==> src/rtl/layer_compositor_if.sv <==
// Bus bundle for layer_compositor: pixel/layer inputs, enable-update handshake,
// expanded colour outputs and collision report. slave = compositor side.
interface layer_compositor_if #(
    parameter int NUM_LAYERS = 4
) ();
    logic                      pix_valid;
    logic                      frame_start;
    logic [NUM_LAYERS-1:0]     layer_draw;
    logic [8*NUM_LAYERS-1:0]   layer_rgb;
    logic [7:0]                background_rgb;
    logic                      cfg_valid;
    logic [NUM_LAYERS-1:0]     cfg_layer_en;
    logic                      cfg_ready;
    logic [7:0]                m_mVGA_R;
    logic [7:0]                m_mVGA_G;
    logic [7:0]                m_mVGA_B;
    logic                      out_valid;
    logic [NUM_LAYERS-1:0]     collision_mask;
    logic                      collision_valid;

    modport master (
        output pix_valid, frame_start, layer_draw, layer_rgb, background_rgb,
               cfg_valid, cfg_layer_en,
        input  cfg_ready, m_mVGA_R, m_mVGA_G, m_mVGA_B, out_valid,
               collision_mask, collision_valid
    );

    modport slave (
        input  pix_valid, frame_start, layer_draw, layer_rgb, background_rgb,
               cfg_valid, cfg_layer_en,
        output cfg_ready, m_mVGA_R, m_mVGA_G, m_mVGA_B, out_valid,
               collision_mask, collision_valid
    );
endinterface

==> src/rtl/layer_compositor.sv <==
// Priority layer compositor: highest opaque object layer over background, RGB332 -> 8-bit RGB,
// frame-synchronous layer enables; per-frame collision report when LAYER_COMPOSITOR_COLLISION_EN is defined.
module layer_compositor #(
    parameter int         NUM_LAYERS  = 4,
    parameter logic [7:0] TRANSPARENT = 8'hFF
) (
    input logic               CLK,
    input logic               RESETn,
    layer_compositor_if.slave bus
);
    logic [NUM_LAYERS-1:0] active_en;
    logic [NUM_LAYERS-1:0] pending_en;
    logic                  pending;
    logic                  cfg_fire;
    logic [NUM_LAYERS-1:0] opaque;
    logic [7:0]            sel_rgb;

    logic                  s1_valid;
    logic [7:0]            s1_rgb;
    logic                  s2_valid;
    logic [7:0]            s2_r;
    logic [7:0]            s2_g;
    logic [7:0]            s2_b;

    always_comb begin
        opaque = '0;
        for (int i = 0; i < NUM_LAYERS; i++) begin
            opaque[i] = bus.layer_draw[i] & active_en[i] &
                        (bus.layer_rgb[8*i +: 8] != TRANSPARENT);
        end
    end

    // Ascending scan: a later (higher-priority) opaque layer overrides earlier ones.
    always_comb begin
        sel_rgb = bus.background_rgb;
        for (int i = 0; i < NUM_LAYERS; i++) begin
            if (opaque[i]) sel_rgb = bus.layer_rgb[8*i +: 8];
        end
    end

    // Enable handshake: a transfer happens on cfg_valid & cfg_ready; cfg_ready is low while an
    // update is pending, and a requester seeing it low must hold cfg_valid and cfg_layer_en.
    // The pending mask takes effect at the next frame_start strictly after the transfer cycle.
    assign cfg_fire      = bus.cfg_valid & ~pending;
    assign bus.cfg_ready = ~pending;

    always_ff @(posedge CLK or negedge RESETn) begin
        if (!RESETn) begin
            active_en  <= '1;
            pending_en <= '1;
            pending    <= 1'b0;
        end else begin
            if (bus.frame_start && pending) begin
                active_en <= pending_en;
                pending   <= 1'b0;
            end
            if (cfg_fire) begin
                pending_en <= bus.cfg_layer_en;
                pending    <= 1'b1;
            end
        end
    end

    always_ff @(posedge CLK or negedge RESETn) begin
        if (!RESETn) begin
            s1_valid <= 1'b0;
            s1_rgb   <= '0;
            s2_valid <= 1'b0;
            s2_r     <= '0;
            s2_g     <= '0;
            s2_b     <= '0;
        end else begin
            s1_valid <= bus.pix_valid;
            s1_rgb   <= sel_rgb;
            s2_valid <= s1_valid;
            if (s1_valid) begin
                s2_r <= {s1_rgb[7:5], 5'b0};
                s2_g <= {s1_rgb[4:2], 5'b0};
                s2_b <= {s1_rgb[1:0], 6'b0};
            end else begin
                s2_r <= '0;
                s2_g <= '0;
                s2_b <= '0;
            end
        end
    end

    assign bus.m_mVGA_R  = s2_r;
    assign bus.m_mVGA_G  = s2_g;
    assign bus.m_mVGA_B  = s2_b;
    assign bus.out_valid = s2_valid;

`ifdef LAYER_COMPOSITOR_COLLISION_EN
    logic                  multi;
    logic                  seen;
    logic [NUM_LAYERS-1:0] coll;
    logic [NUM_LAYERS-1:0] coll_q;
    logic [NUM_LAYERS-1:0] acc;
    logic [NUM_LAYERS-1:0] cmask_q;
    logic                  cvalid_q;

    // A layer collides when it is opaque and at least one other layer is opaque too.
    always_comb begin
        multi = 1'b0;
        seen  = 1'b0;
        for (int i = 0; i < NUM_LAYERS; i++) begin
            if (opaque[i] && seen) multi = 1'b1;
            seen = seen | opaque[i];
        end
        coll = (multi && bus.pix_valid) ? opaque : '0;
    end

    // coll_q captured at the frame_start edge belongs to the new frame, so acc restarts from 0.
    always_ff @(posedge CLK or negedge RESETn) begin
        if (!RESETn) begin
            coll_q   <= '0;
            acc      <= '0;
            cmask_q  <= '0;
            cvalid_q <= 1'b0;
        end else begin
            coll_q <= coll;
            if (bus.frame_start) begin
                cmask_q  <= acc | coll_q;
                acc      <= '0;
                cvalid_q <= 1'b1;
            end else begin
                acc      <= acc | coll_q;
                cvalid_q <= 1'b0;
            end
        end
    end

    assign bus.collision_mask  = cmask_q;
    assign bus.collision_valid = cvalid_q;
`else
    assign bus.collision_mask  = '0;
    assign bus.collision_valid = 1'b0;
`endif
endmodule

==> src/flat_wrapper.sv <==
// flat-port wrapper written by rule: the top's interface ports become plain ports
module layer_compositor_flat 
#(
    parameter int         NUM_LAYERS  = 4,
    parameter logic [7:0] TRANSPARENT = 8'hFF
)
  (CLK, RESETn, bus_pix_valid, bus_frame_start, bus_layer_draw, bus_layer_rgb, bus_background_rgb, bus_cfg_valid, bus_cfg_layer_en, bus_cfg_ready, bus_m_mVGA_R, bus_m_mVGA_G, bus_m_mVGA_B, bus_out_valid, bus_collision_mask, bus_collision_valid);
  layer_compositor_if #(.NUM_LAYERS(NUM_LAYERS)) bus_i ();
  input logic CLK;
  input logic RESETn;
  input wire logic [$bits(bus_i.pix_valid)-1:0] bus_pix_valid;
  input wire logic [$bits(bus_i.frame_start)-1:0] bus_frame_start;
  input wire logic [$bits(bus_i.layer_draw)-1:0] bus_layer_draw;
  input wire logic [$bits(bus_i.layer_rgb)-1:0] bus_layer_rgb;
  input wire logic [$bits(bus_i.background_rgb)-1:0] bus_background_rgb;
  input wire logic [$bits(bus_i.cfg_valid)-1:0] bus_cfg_valid;
  input wire logic [$bits(bus_i.cfg_layer_en)-1:0] bus_cfg_layer_en;
  output wire logic [$bits(bus_i.cfg_ready)-1:0] bus_cfg_ready;
  output wire logic [$bits(bus_i.m_mVGA_R)-1:0] bus_m_mVGA_R;
  output wire logic [$bits(bus_i.m_mVGA_G)-1:0] bus_m_mVGA_G;
  output wire logic [$bits(bus_i.m_mVGA_B)-1:0] bus_m_mVGA_B;
  output wire logic [$bits(bus_i.out_valid)-1:0] bus_out_valid;
  output wire logic [$bits(bus_i.collision_mask)-1:0] bus_collision_mask;
  output wire logic [$bits(bus_i.collision_valid)-1:0] bus_collision_valid;
  assign bus_i.pix_valid = bus_pix_valid;
  assign bus_i.frame_start = bus_frame_start;
  assign bus_i.layer_draw = bus_layer_draw;
  assign bus_i.layer_rgb = bus_layer_rgb;
  assign bus_i.background_rgb = bus_background_rgb;
  assign bus_i.cfg_valid = bus_cfg_valid;
  assign bus_i.cfg_layer_en = bus_cfg_layer_en;
  assign bus_cfg_ready = bus_i.cfg_ready;
  assign bus_m_mVGA_R = bus_i.m_mVGA_R;
  assign bus_m_mVGA_G = bus_i.m_mVGA_G;
  assign bus_m_mVGA_B = bus_i.m_mVGA_B;
  assign bus_out_valid = bus_i.out_valid;
  assign bus_collision_mask = bus_i.collision_mask;
  assign bus_collision_valid = bus_i.collision_valid;
  layer_compositor #(.NUM_LAYERS(NUM_LAYERS), .TRANSPARENT(TRANSPARENT)) u_core (.CLK(CLK), .RESETn(RESETn), .bus(bus_i));
endmodule
==> config.mk <==
export PLATFORM = asap7
export DESIGN_NAME = layer_compositor_flat
export DESIGN_NICKNAME = d
export VERILOG_FILES = /design/src/rtl/layer_compositor_if.sv /design/src/rtl/layer_compositor.sv /design/src/flat_wrapper.sv
export SDC_FILE = /design/constraint.sdc
export NUM_CORES = 1
export LEC_CHECK = 0
export BUFFER_PORTS_ARGS = -buffer_cell BUFx3_ASAP7_75t_R
export CAP_MARGIN = 5
export CORE_ASPECT_RATIO = 1.2
export CORE_UTILIZATION = 49
export CORNER = BC
export CTS_BUF_LIST = BUFx4_ASAP7_75t_R
export DETAILED_ROUTE_END_ITERATION = 10
export GPL_TIMING_DRIVEN = 0
export PLACE_DENSITY = 0.95
export SYNTH_ARGS = -nofsm -noshare
export SYNTH_HDL_FRONTEND = slang
export SYNTH_SLANG_ARGS = --single-unit
export TNS_END_PERCENT = 5
==> constraint.sdc <==
# times in ps, capacitances in fF
create_clock -name CLK -period 180 [get_ports CLK]
set_input_delay 9 -clock CLK [delete_from_list [all_inputs] [get_ports CLK]]
set_output_delay 9 -clock CLK [all_outputs]
set_load 1 [all_outputs]
==> qor.txt, run 1 <==
Status -> finished, final reports clean
Worst-Skew Late Latency -> 41 ps
WL/cell -> 1.48 µm
Sw frac -> 0.304
Top-level I/O count -> 84
Netlist Area Pre-Place -> 21.8 µm²
Core Area -> 42.5 µm²
H-tree depth -> 1
Final instance area -> 34.7 µm²
Sink Count -> 27
CP Launch Point -> u_core.active_en[3]$_DFFE_PN1P_
Cell-internal power -> 0.492 mW
Crit path time final -> 176 ps
Reg-to-Reg Start -> u_core.active_en[3]$_DFFE_PN1P_
M3 WL -> 270 µm
Die height -> 9.31 µm
Syn_area_per_cell -> 0.151 µm²
Final period utilization -> 0.978
Hold WS -> 0.403 ps
Residual DRC -> 0
Post-CTS setup buffers -> 0
CTS clk-pin slew, worst paths -> 20 ps
RSZ-0062 raised after global routing -> no
Worst setup SP type -> flop
Leakage Power -> 16.1 nW
DP HPWL -> 393 µm
Final core utilization -> 0.818
Area post-placement -> 30.7 µm²
Seq/Total Area, Yosys -> 0.469
Worst slack, placed -> 17.9 ps
Power per cell area -> 20,300 mW/mm²
Post-Syn Instances -> 144
Routed WL -> 527 µm
Share of cells above drive strength 1 -> 0.534
Synth area leaders -> DFFASRHQNx1, BUFx2, AO222x2
IO Port Bufs -> 61
WP data required -> 219 ps
Setup ws final -> 3.88 ps
Drt first-iter violations -> 57
Worst slew pin tran -> 89.8 ps
CP max FO -> 9
Gate power share -> 0.406
Vias in the first global route -> 1,993
Clk_skew -> 2.89 ps
DR WL M4 -> 77 µm
Hold Vio Cnt, Final -> 0
Clk pwr share -> 0.165
Post-DRT Antenna Nets -> 0
Routability cong. -> 0.553
Worst Hold Launch -> bus_pix_valid
R2R depth -> 4
Flop pwr share -> 0.428
GR Util All Layers -> 0.0896
Setup violators final -> 0
Non-Filler Instances -> 357
Grt total ovfl -> 0
Initial Util -> 0.514
Global-route wire length before repair -> 873 µm
Max-cap viol count -> 0
Layout Nets -> 359
WL M2 -> 147 µm
CTS buffer count -> 3
Tot Pwr -> 0.706 mW
TritonCTS clock tree -> built
Most common cell after layout, fill and taps aside -> BUFx2
Psw -> 0.215 mW
Post-synth top area cell -> DFFASRHQNx1
Clock Root Buffer -> BUFx4
Most frequent cells in the layout -> BUFx2, BUFx3, DFFASRHQNx1, TIEHIx1, TIELOx1
Std-Cell Rows -> 26
Hold crit path type -> input port to flop
CP arrival -> 215 ps
Setup Crit Path Kind -> flop to flop
Dpl cells -> 303
Via count -> 1,978
Die area -> 75.3 µm²
Clk buf depth -> 2
Largest net degree at the start of global routing -> 28
Flops & latches, synth -> 27
Die width -> 8.09 µm
Ant. Diodes -> 0
CP Capture Type -> flop
Top-area cell type share of the netlist area -> 0.469
Drt first pass iters -> 5
Fmax -> 5680 MHz
Max-slew headroom -> 0.719
Max-slew violation count -> 0
Count of different cell masters after synthesis -> 19
Setup TNS -> 0 ps
Peak supply drop -> 5.24 mV
Hold Path Depth -> 4
Area Overhead vs Synth -> 59.2%
Synth warnings -> 1
Vias per inst -> 5.54
==> power by group through the flow <==
stage / sequential, mW / combinational [mW] / clock (mW)
floorplan: 0.304 / 0.179 / 0
global placement: 0.307 / 0.251 / 0
detailed placement: 0.309 / 0.255 / 0
CTS: 0.303 / 0.283 / 0.117
global route: 0.305 / 0.299 / 0.124
finish: 0.303 / 0.287 / 0.117
==> repair_timing <==
action / in CTS / in global routing
setup endpoints to repair: 0 / 1
resized for setup: 0 / 0
endpoints found under the hold margin: 44 / 0
hold buffers: 50 / 0
==> synthesized netlist by cell type <==
library cell  number
AND4x1             8
AOI21x1            3
AO221x1            8
TIEHIx1            1
OAI21x1            1
OA21x2             4
AO211x2            4
AO222x2            8
INVx1             17
DFFASRHQNx1       27
BUFx2             23
NAND2x1            7
AO21x1             1
OA211x2            8
AOI211x1           2
NOR2x2             1
NOR2x1             8
TIELOx1            1
AND3x1            12
==> layout make-up <==
type	count	area, µm²
clock buffers	4	0.408
repair buffers	111	8.98
inverters	17	0.744
tie cells	48	2.10
multi-input cells	75	9.07
fillers	173	7.73
flip-flops and latches	27	10.2
well taps	52	1.52
plain buffers	23	1.68
==> sequential cells by signal (all words and copies together) (netlist names) <==
signal / count
u_core.bus.m_mVGA_G: 3
u_core.s1_valid: 1
u_core.s1_rgb: 8
u_core.pending_en: 4
u_core.bus.out_valid: 1
u_core.bus.m_mVGA_R: 3
u_core.active_en: 4
u_core.bus.m_mVGA_B: 2
u_core.pending: 1
==> worst max-delay path, stage by stage, from the launching register on <==
cell,delay (ps)
DFFASRHQNx1,55
AOI211x1,42
NOR2x2,28
AO222x2,34
BUFx2,14
==> path summary, 6_finish.rpt <==
path                                               endpoint  slack, ps
max in group asynchronous   u_core.active_en[1]$_DFFE_PN1P_        135
min in group asynchronous    u_core.bus.out_valid$_DFF_PN0_          2
hold reg to reg            u_core.bus.m_mVGA_R[6]$_DFF_PN0_         31
setup / recovery                 u_core.s1_rgb[3]$_DFF_PN0_          4
setup reg to reg                 u_core.s1_rgb[3]$_DFF_PN0_          4
hold / removal                    u_core.s1_valid$_DFF_PN0_        0.4
==> cells by family after synthesis <==
| logic type | share of synthesized area |
|---|---|
| compound gates | 0.263 |
| buf+inv | 0.111 |
| flops | 0.469 |
| other cells | 0.00401 |
| simple gates | 0.152 |
==> routing by layer <==
metal	part of all wire	up-vias	track usage
M2	0.28	980	0.162
M4	0.15	41	0.0456
M3	0.51	173	0.194
M5	0.061	0	0.0353
M7	0	-	0
M1	-	784	-
M6	0	0	0
(Power assumes the default switching activity.)
==> run 2, diff against run 1 <==
Settings changed: ABC_AREA set to 1, CORE_UTILIZATION 49 to 50, PLACE_DENSITY 0.95 to 0.93.
==> qor.txt, run 2 <==
WL M2 -> 163 µm (was 147 µm)
Reg2reg setup slack -> 12 ps (was 4 ps)
Peak supply drop -> 6.76 mV (was 5.24 mV)
Number of flip-flops in the largest register -> 8 (unchanged)
Largest net degree at the start of global routing -> 28 (unchanged)
Worst slew pin tran -> 92.2 ps (was 89.8 ps)
WL/cell -> 1.24 µm (was 1.48 µm)
Final core utilization -> 0.770 (was 0.818)
Max-slew violation count -> 0 (unchanged)
Clk buf depth -> 2 (unchanged)
CTS clk-pin slew, worst paths -> 20 ps (about the same)
Clk_skew -> 2.11 ps (was 2.89 ps)
CP max FO -> 9 (unchanged)
Status -> finished, final reports clean (unchanged)
Residual DRC -> 0 (unchanged)
Die height -> 9.95 µm (was 9.31 µm)
M3 WL -> 271 µm (was 270 µm)
Final period utilization -> 0.932 (was 0.978)
Leakage Power -> 20.6 nW (was 16.1 nW)
Seq/Total Area, Yosys -> 0.389 (was 0.469)
Flops & latches, synth -> 27 (unchanged)
Hold-critical path endpoint -> u_core.s1_valid$_DFF_PN0_ (unchanged)
Hold Path Depth -> 4 (unchanged)
Routability cong. -> 0.525 (was 0.553)
Std-Cell Rows -> 29 (was 26)
Worst-Skew Late Latency -> 40 ps (was 41 ps)
Via count -> 2,183 (was 1,978)
CP arrival -> 196 ps (was 215 ps)
Sink Count -> 27 (unchanged)
Hold Vio Cnt, Final -> 0 (unchanged)
Most frequent cells in the layout -> BUFx2, BUFx3, INVx1 (was BUFx2, BUFx3, DFFASRHQNx1, TIEHIx1, TIELOx1)
Post-synth top area cell -> DFFASRHQNx1 (unchanged)
Drt first pass iters -> 2 (was 5)
GR Util All Layers -> 0.0805 (was 0.0896)
Max-slew headroom -> 0.712 (was 0.719)
Largest registers in the final layout -> u_core.s1_rgb: 8 flops, u_core.active_en: 4 flops, u_core.pending_en: 4 flops (unchanged)
Asr flop ratio synth -> 1.00 (unchanged)
Most common cell after layout, fill and taps aside -> BUFx2 (unchanged)
Netlist Area Pre-Place -> 26.3 µm² (was 21.8 µm²)
Share of cells above drive strength 1 -> 0.419 (was 0.534)
Worst setup SP type -> flop (unchanged)
H-tree depth -> 1 (unchanged)
Prevailing post-synth register cell -> DFFASRHQNx1 (unchanged)
Initial Util -> 0.510 (was 0.514)
Area Overhead vs Synth -> 51.0% (was 59.2%)
Core Area -> 51.6 µm² (was 42.5 µm²)
Syn_area_per_cell -> 0.124 µm² (was 0.151 µm²)
DP HPWL -> 428 µm (was 393 µm)
Count of different cell masters after synthesis -> 19 (unchanged)
Setup ws final -> 12.3 ps (was 3.88 ps)
TritonCTS clock tree -> built (unchanged)
Top-level I/O count -> 84 (unchanged)
Crit path time final -> 168 ps (was 176 ps)
Die area -> 85.8 µm² (was 75.3 µm²)
Worst Hold Launch -> bus_pix_valid (unchanged)
Reg2reg end -> u_core.s1_rgb[2]$_DFF_PN0_ (was u_core.s1_rgb[3]$_DFF_PN0_)
Worst slack, placed -> 24.0 ps (was 17.9 ps)
Synth warnings -> 1 (unchanged)
CP Capture Type -> flop (unchanged)
CTS buffer count -> 3 (unchanged)
Power per cell area -> 26,100 mW/mm² (was 20,300 mW/mm²)
R2R depth -> 7 (was 4)
Vias per inst -> 5.02 (was 5.54)
Setup TNS -> 0 ps (unchanged)
Global-route wire length before repair -> 913 µm (was 873 µm)
Vias in the first global route -> 2,218 (was 1,993)
WP data required -> 208 ps (was 219 ps)
Post-Syn Instances -> 212 (was 144)
RSZ-0062 raised after global routing -> no (unchanged)
Grt total ovfl -> 0 (unchanged)
Setup Crit Path Kind -> flop to flop (unchanged)
Top reg by flops -> u_core.s1_rgb (unchanged)
Post-synth top cells -> INVx1, OAI21x1, DFFASRHQNx1, NAND2x1, BUFx2 (was DFFASRHQNx1, BUFx2, INVx1, AND3x1)
Ant. Diodes -> 0 (unchanged)
Hold crit path type -> input port to flop (unchanged)
Drt first-iter violations -> 37 (was 57)
Routed WL -> 541 µm (was 527 µm)
DR WL M4 -> 71 µm (was 77 µm)
Die width -> 8.62 µm (was 8.09 µm)
PostCTS Resize Cnt -> 0 (unchanged)
IO Port Bufs -> 62 (was 61)
Setup violators final -> 0 (unchanged)
Post-DRT Antenna Nets -> 0 (unchanged)
Fill cell total of the finished layout -> 249 (was 173)
Fmax -> 5960 MHz (was 5680 MHz)
Max-cap viol count -> 0 (unchanged)
Layout Nets -> 431 (was 359)
Clock Root Buffer -> BUFx4 (unchanged)
Synth area leaders -> DFFASRHQNx1, OAI21x1, NAND2x1 (was DFFASRHQNx1, BUFx2, AO222x2)
Top sig layer -> M5 (unchanged)
Reg-to-Reg Start -> u_core.active_en[0]$_DFFE_PN1P_ (was u_core.active_en[3]$_DFFE_PN1P_)
Top-area cell type share of the netlist area -> 0.389 (was 0.469)
Top-count cell post-synth -> INVx1 (was DFFASRHQNx1)
-- run 2: changes by cell type in the layout (fill, tap and decap cells not counted), moves of 9 or more --
cell	previous run	this run
AOI21x1	3	17
INVx1	17	43
AND3x1	12	0
AO21x1	1	10
NAND2x1	7	25
NOR2x1	8	17
OAI21x1	1	30
-- run 2: per-stage QoR --
| stage | power, mW | std cells | hold slack (ps) | cell area (µm²) |
|---|---|---|---|---|
| final | 1.04 | 435 | 1.93 | 39.7 |
| after global routing | 1.07 | 435 | 1.94 | 39.7 |
| after CTS | 1.02 | 430 | 1.16 | 39.3 |
| after detailed placement | 0.860 | 378 | 9.84 | 35.4 |
| after global placement | 0.853 | 378 | 9.71 | 35.4 |
| after floorplan | 0.746 | 258 | -16.8 | 28.3 |
-- run 2: critical path: stages, from the launching register on --
cell and delay, ps:
DFFASRHQNx1 48, NOR2x1 15, OAI21x1 26, INVx6 17, NAND2x1 14, AOI21x1 11, OAI21x1 9, BUFx2 13
-- run 2: area by class of cell --
cell class	instances	area (µm²)	area share
buffer	24	1.98	0.0499
clock buffer	3	0.306	0.00770
clock inverter	1	0.0583	0.00147
inverter	45	2.06	0.0517
multi-input combinational	114	12.0	0.301
sequential	27	10.2	0.258
tap	58	1.69	0.0426
tie	48	2.10	0.0528
timing repair buffer	115	9.36	0.236
-- run 2: what timing repair did --
item                       in CTS  in global routing
setup buffers                   0                  5
setup endpoints to repair       0                  1
hold buffers                   48                  0
hold endpoints to repair       45                  0
-- run 2: cells by family (layout without fill, tap and decap cells) --
group           after synthesis  count (layout)  synth area share
other cells                   2              48           0.00332
simple gates                 57              57             0.213
flops                        27              27             0.389
buf+inv                      69             188             0.153
compound gates               57              57             0.242
-- run 2: where the power goes --
group / switching, mW / internal, mW / total, mW
clock: 0.0651 / 0.0422 / 0.107
sequential: 0.0536 / 0.341 / 0.395
combinational: 0.269 / 0.266 / 0.535
total: 0.388 / 0.649 / 1.04
-- run 2: worst max-delay path by stage --
stage | from | to | slack, ps
after floorplan | u_core.active_en[2]$_DFFE_PN1P_ | u_core.s1_rgb[5]$_DFF_PN0_ | 32
after global placement | u_core.active_en[2]$_DFFE_PN1P_ | u_core.s1_rgb[5]$_DFF_PN0_ | 24
after detailed placement | u_core.active_en[2]$_DFFE_PN1P_ | u_core.s1_rgb[5]$_DFF_PN0_ | 24
after CTS | u_core.active_en[2]$_DFFE_PN1P_ | u_core.s1_rgb[6]$_DFF_PN0_ | 8
after global routing | u_core.active_en[0]$_DFFE_PN1P_ | u_core.s1_rgb[2]$_DFF_PN0_ | 7
final | u_core.active_en[0]$_DFFE_PN1P_ | u_core.s1_rgb[2]$_DFF_PN0_ | 12
-- run 2: metal layers --
| metal | track usage | vias to the layer above |
|---|---|---|
| M1 | - | 907 |
| M2 | 0.151 | 1092 |
| M3 | 0.174 | 150 |
| M4 | 0.0322 | 34 |
| M5 | 0.0345 | 0 |
| M6 | 0 | 0 |
| M7 | 0 | - |
==> run 3, diff against run 2 <==
Settings changed: PLACE_DENSITY 0.93 to 0.92.
==> qor.txt, run 3 (synthesis results as in run 2) <==
Worst slew pin tran -> 94.7 ps (was 92.2 ps)
DP HPWL -> 425 µm (was 428 µm)
Worst-Skew Late Latency -> 41 ps (was 40 ps)
CP Capture Type -> flop (unchanged)
Buf/Inv on CP -> 2 (unchanged)
Most common cell after layout, fill and taps aside -> BUFx2 (unchanged)
Grt total ovfl -> 0 (unchanged)
Largest net degree at the start of global routing -> 28 (unchanged)
Clk buf depth -> 2 (unchanged)
Peak supply drop -> 8.12 mV (was 6.76 mV)
Ant. Diodes -> 0 (unchanged)
Slowest stage cell, crit path -> DFFASRHQNx1 (unchanged)
Setup Crit Path Kind -> flop to flop (unchanged)
PostCTS Resize Cnt -> 0 (unchanged)
Clk_skew -> 2.59 ps (was 2.11 ps)
Global-route wire length before repair -> 931 µm (was 913 µm)
Top-level I/O count -> 84 (unchanged)
Max-slew headroom -> 0.704 (was 0.712)
Max-slew violation count -> 0 (unchanged)
Die area -> 85.8 µm² (unchanged)
Hold crit path type -> input port to flop (unchanged)
GR Util All Layers -> 0.0827 (was 0.0805)
Vias in the first global route -> 2,210 (was 2,218)
Non-Filler Instances -> 430 (was 435)
Number of flip-flops in the largest register -> 8 (unchanged)
CTS buffer count -> 3 (unchanged)
Crit path time final -> 175 ps (was 168 ps)
Vias per inst -> 5.11 (was 5.02)
Cell mode on critical path -> OAI21x1 (unchanged)
CP max stage delay -> 52 ps (was 48 ps)
Worst slack, placed -> 22.6 ps (was 24.0 ps)
Top reg by flops -> u_core.s1_rgb (unchanged)
Worst setup SP type -> flop (unchanged)
CP arrival -> 203 ps (was 196 ps)
Std-Cell Rows -> 29 (unchanged)
Hold Vio Cnt, Final -> 0 (unchanged)
Layout Nets -> 426 (was 431)
Residual DRC -> 0 (unchanged)
Leakage Power -> 20.0 nW (was 20.6 nW)
Sink Count -> 27 (unchanged)
CTS clk-pin slew, worst paths -> 21 ps (was 20 ps)
Die width -> 8.62 µm (unchanged)
Most frequent cells in the layout -> BUFx2, BUFx3, INVx1 (unchanged)
Fmax -> 5700 MHz (was 5960 MHz)
Share of cells above drive strength 1 -> 0.411 (was 0.419)
Status -> finished, final reports clean (unchanged)
Final core utilization -> 0.762 (was 0.770)
Via count -> 2,198 (was 2,183)
TritonCTS clock tree -> built (unchanged)
Routed WL -> 535 µm (was 541 µm)
Power per cell area -> 26,100 mW/mm² (about the same)
Initial Util -> 0.510 (unchanged)
Setup ws final -> 4.56 ps (was 12.3 ps)
Largest registers in the final layout -> u_core.s1_rgb: 8 flops, u_core.active_en: 4 flops, u_core.pending_en: 4 flops (unchanged)
Routability cong. -> 0.504 (was 0.525)
Max-cap viol count -> 0 (unchanged)
Area Overhead vs Synth -> 49.4% (was 51.0%)
IO Port Bufs -> 62 (unchanged)
Top cell family by delay on the critical path -> compound AO/OA/AOI/OAI gates (was flip-flops)
H-tree depth -> 1 (unchanged)
Setup violators final -> 0 (unchanged)
Post-DRT Antenna Nets -> 0 (unchanged)
Drt first-iter violations -> 16 (was 37)
Setup TNS -> 0 ps (unchanged)
Dpl cells -> 378 (unchanged)
WL/cell -> 1.24 µm (about the same)
Core Area -> 51.6 µm² (unchanged)
Die height -> 9.95 µm (unchanged)
Crit-path cells -> NOR2x2 -> OAI21x1 -> BUFx6f -> OAI21x1 -> AOI21x1 -> OAI21x1 -> BUFx2 (was NOR2x1 -> OAI21x1 -> INVx6 -> NAND2x1 -> AOI21x1 -> OAI21x1 -> BUFx2)
WP data required -> 208 ps (about the same)
RSZ-0062 raised after global routing -> no (unchanged)
Drt first pass iters -> 2 (unchanged)
CP max FO -> 10 (was 9)
Final period utilization -> 0.975 (was 0.932)
Clock Root Buffer -> BUFx4 (unchanged)
run 3: cell count changes in the layout (fill, tap and decap cells not counted), sizes merged:
cell  delta
BUF      -5
run 3: layout make-up:
| cell class | instances | area [µm²] |
|---|---|---|
| Timing Repair Buffer | 110 | 8.92 |
| Clock inverter | 1 | 0.0583 |
| Tie cell | 48 | 2.10 |
| Multi-Input combinational cell | 114 | 12.0 |
| Fill cell | 267 | 12.3 |
| Buffer | 24 | 1.98 |
| Tap cell | 58 | 1.69 |
| Inverter | 45 | 2.06 |
| Clock buffer | 3 | 0.306 |
| Sequential cell | 27 | 10.2 |
run 3: timing repair:
action	CTS	global route
endpoints found under the setup margin	0	0
setup buffers	0	0
endpoints found under the hold margin	45	0
hold buffers	48	0
run 3: metal layers:
layer	wire length, µm	vias up	GRT usage	share of wire
M7	0	-	0	0
M6	0	0	0	0
M5	39	0	0.0355	0.073
M4	64	40	0.0303	0.12
M3	268	166	0.179	0.50
M2	162	1095	0.158	0.30
M1	-	897	-	-
run 3: power by group:
group          internal, mW  switching, mW  total, mW
registers             0.341         0.0538      0.394
clock network        0.0423         0.0671      0.109
logic                 0.256          0.268      0.524
run 3: final timing paths:
kind / from / end / slack [ps] / depth (start not counted)
min in group asynchronous: RESETn / u_core.bus.m_mVGA_R[6]$_DFF_PN0_ / 3 / 3
worst max-delay path: u_core.active_en[2]$_DFFE_PN1P_ / u_core.s1_rgb[5]$_DFF_PN0_ / 5 / 7
worst min-delay path: bus_pix_valid / u_core.s1_valid$_DFF_PN0_ / 0.7 / 4
worst min register to register: u_core.s1_rgb[5]$_DFF_PN0_ / u_core.bus.m_mVGA_R[5]$_DFF_PN0_ / 31 / 1
max in group asynchronous: RESETn / u_core.pending_en[0]$_DFFE_PN1P_ / 135 / 3
worst max register to register: u_core.active_en[2]$_DFFE_PN1P_ / u_core.s1_rgb[5]$_DFF_PN0_ / 5 / 7
run 3: metrics by stage:
step	hold slack, ps	instance area, µm²	total power, mW
CTS	1.18	39.3	1.02
finish	0.738	39.3	1.03
detailed placement	9.32	35.4	0.861
floorplan	-16.8	28.3	0.746
global route	0.678	39.3	1.06
global placement	9.33	35.4	0.853
run 3: worst min-delay path, delay by kind of cell:
kind                   cells  cell delay (ps)
buffers and inverters      4               46
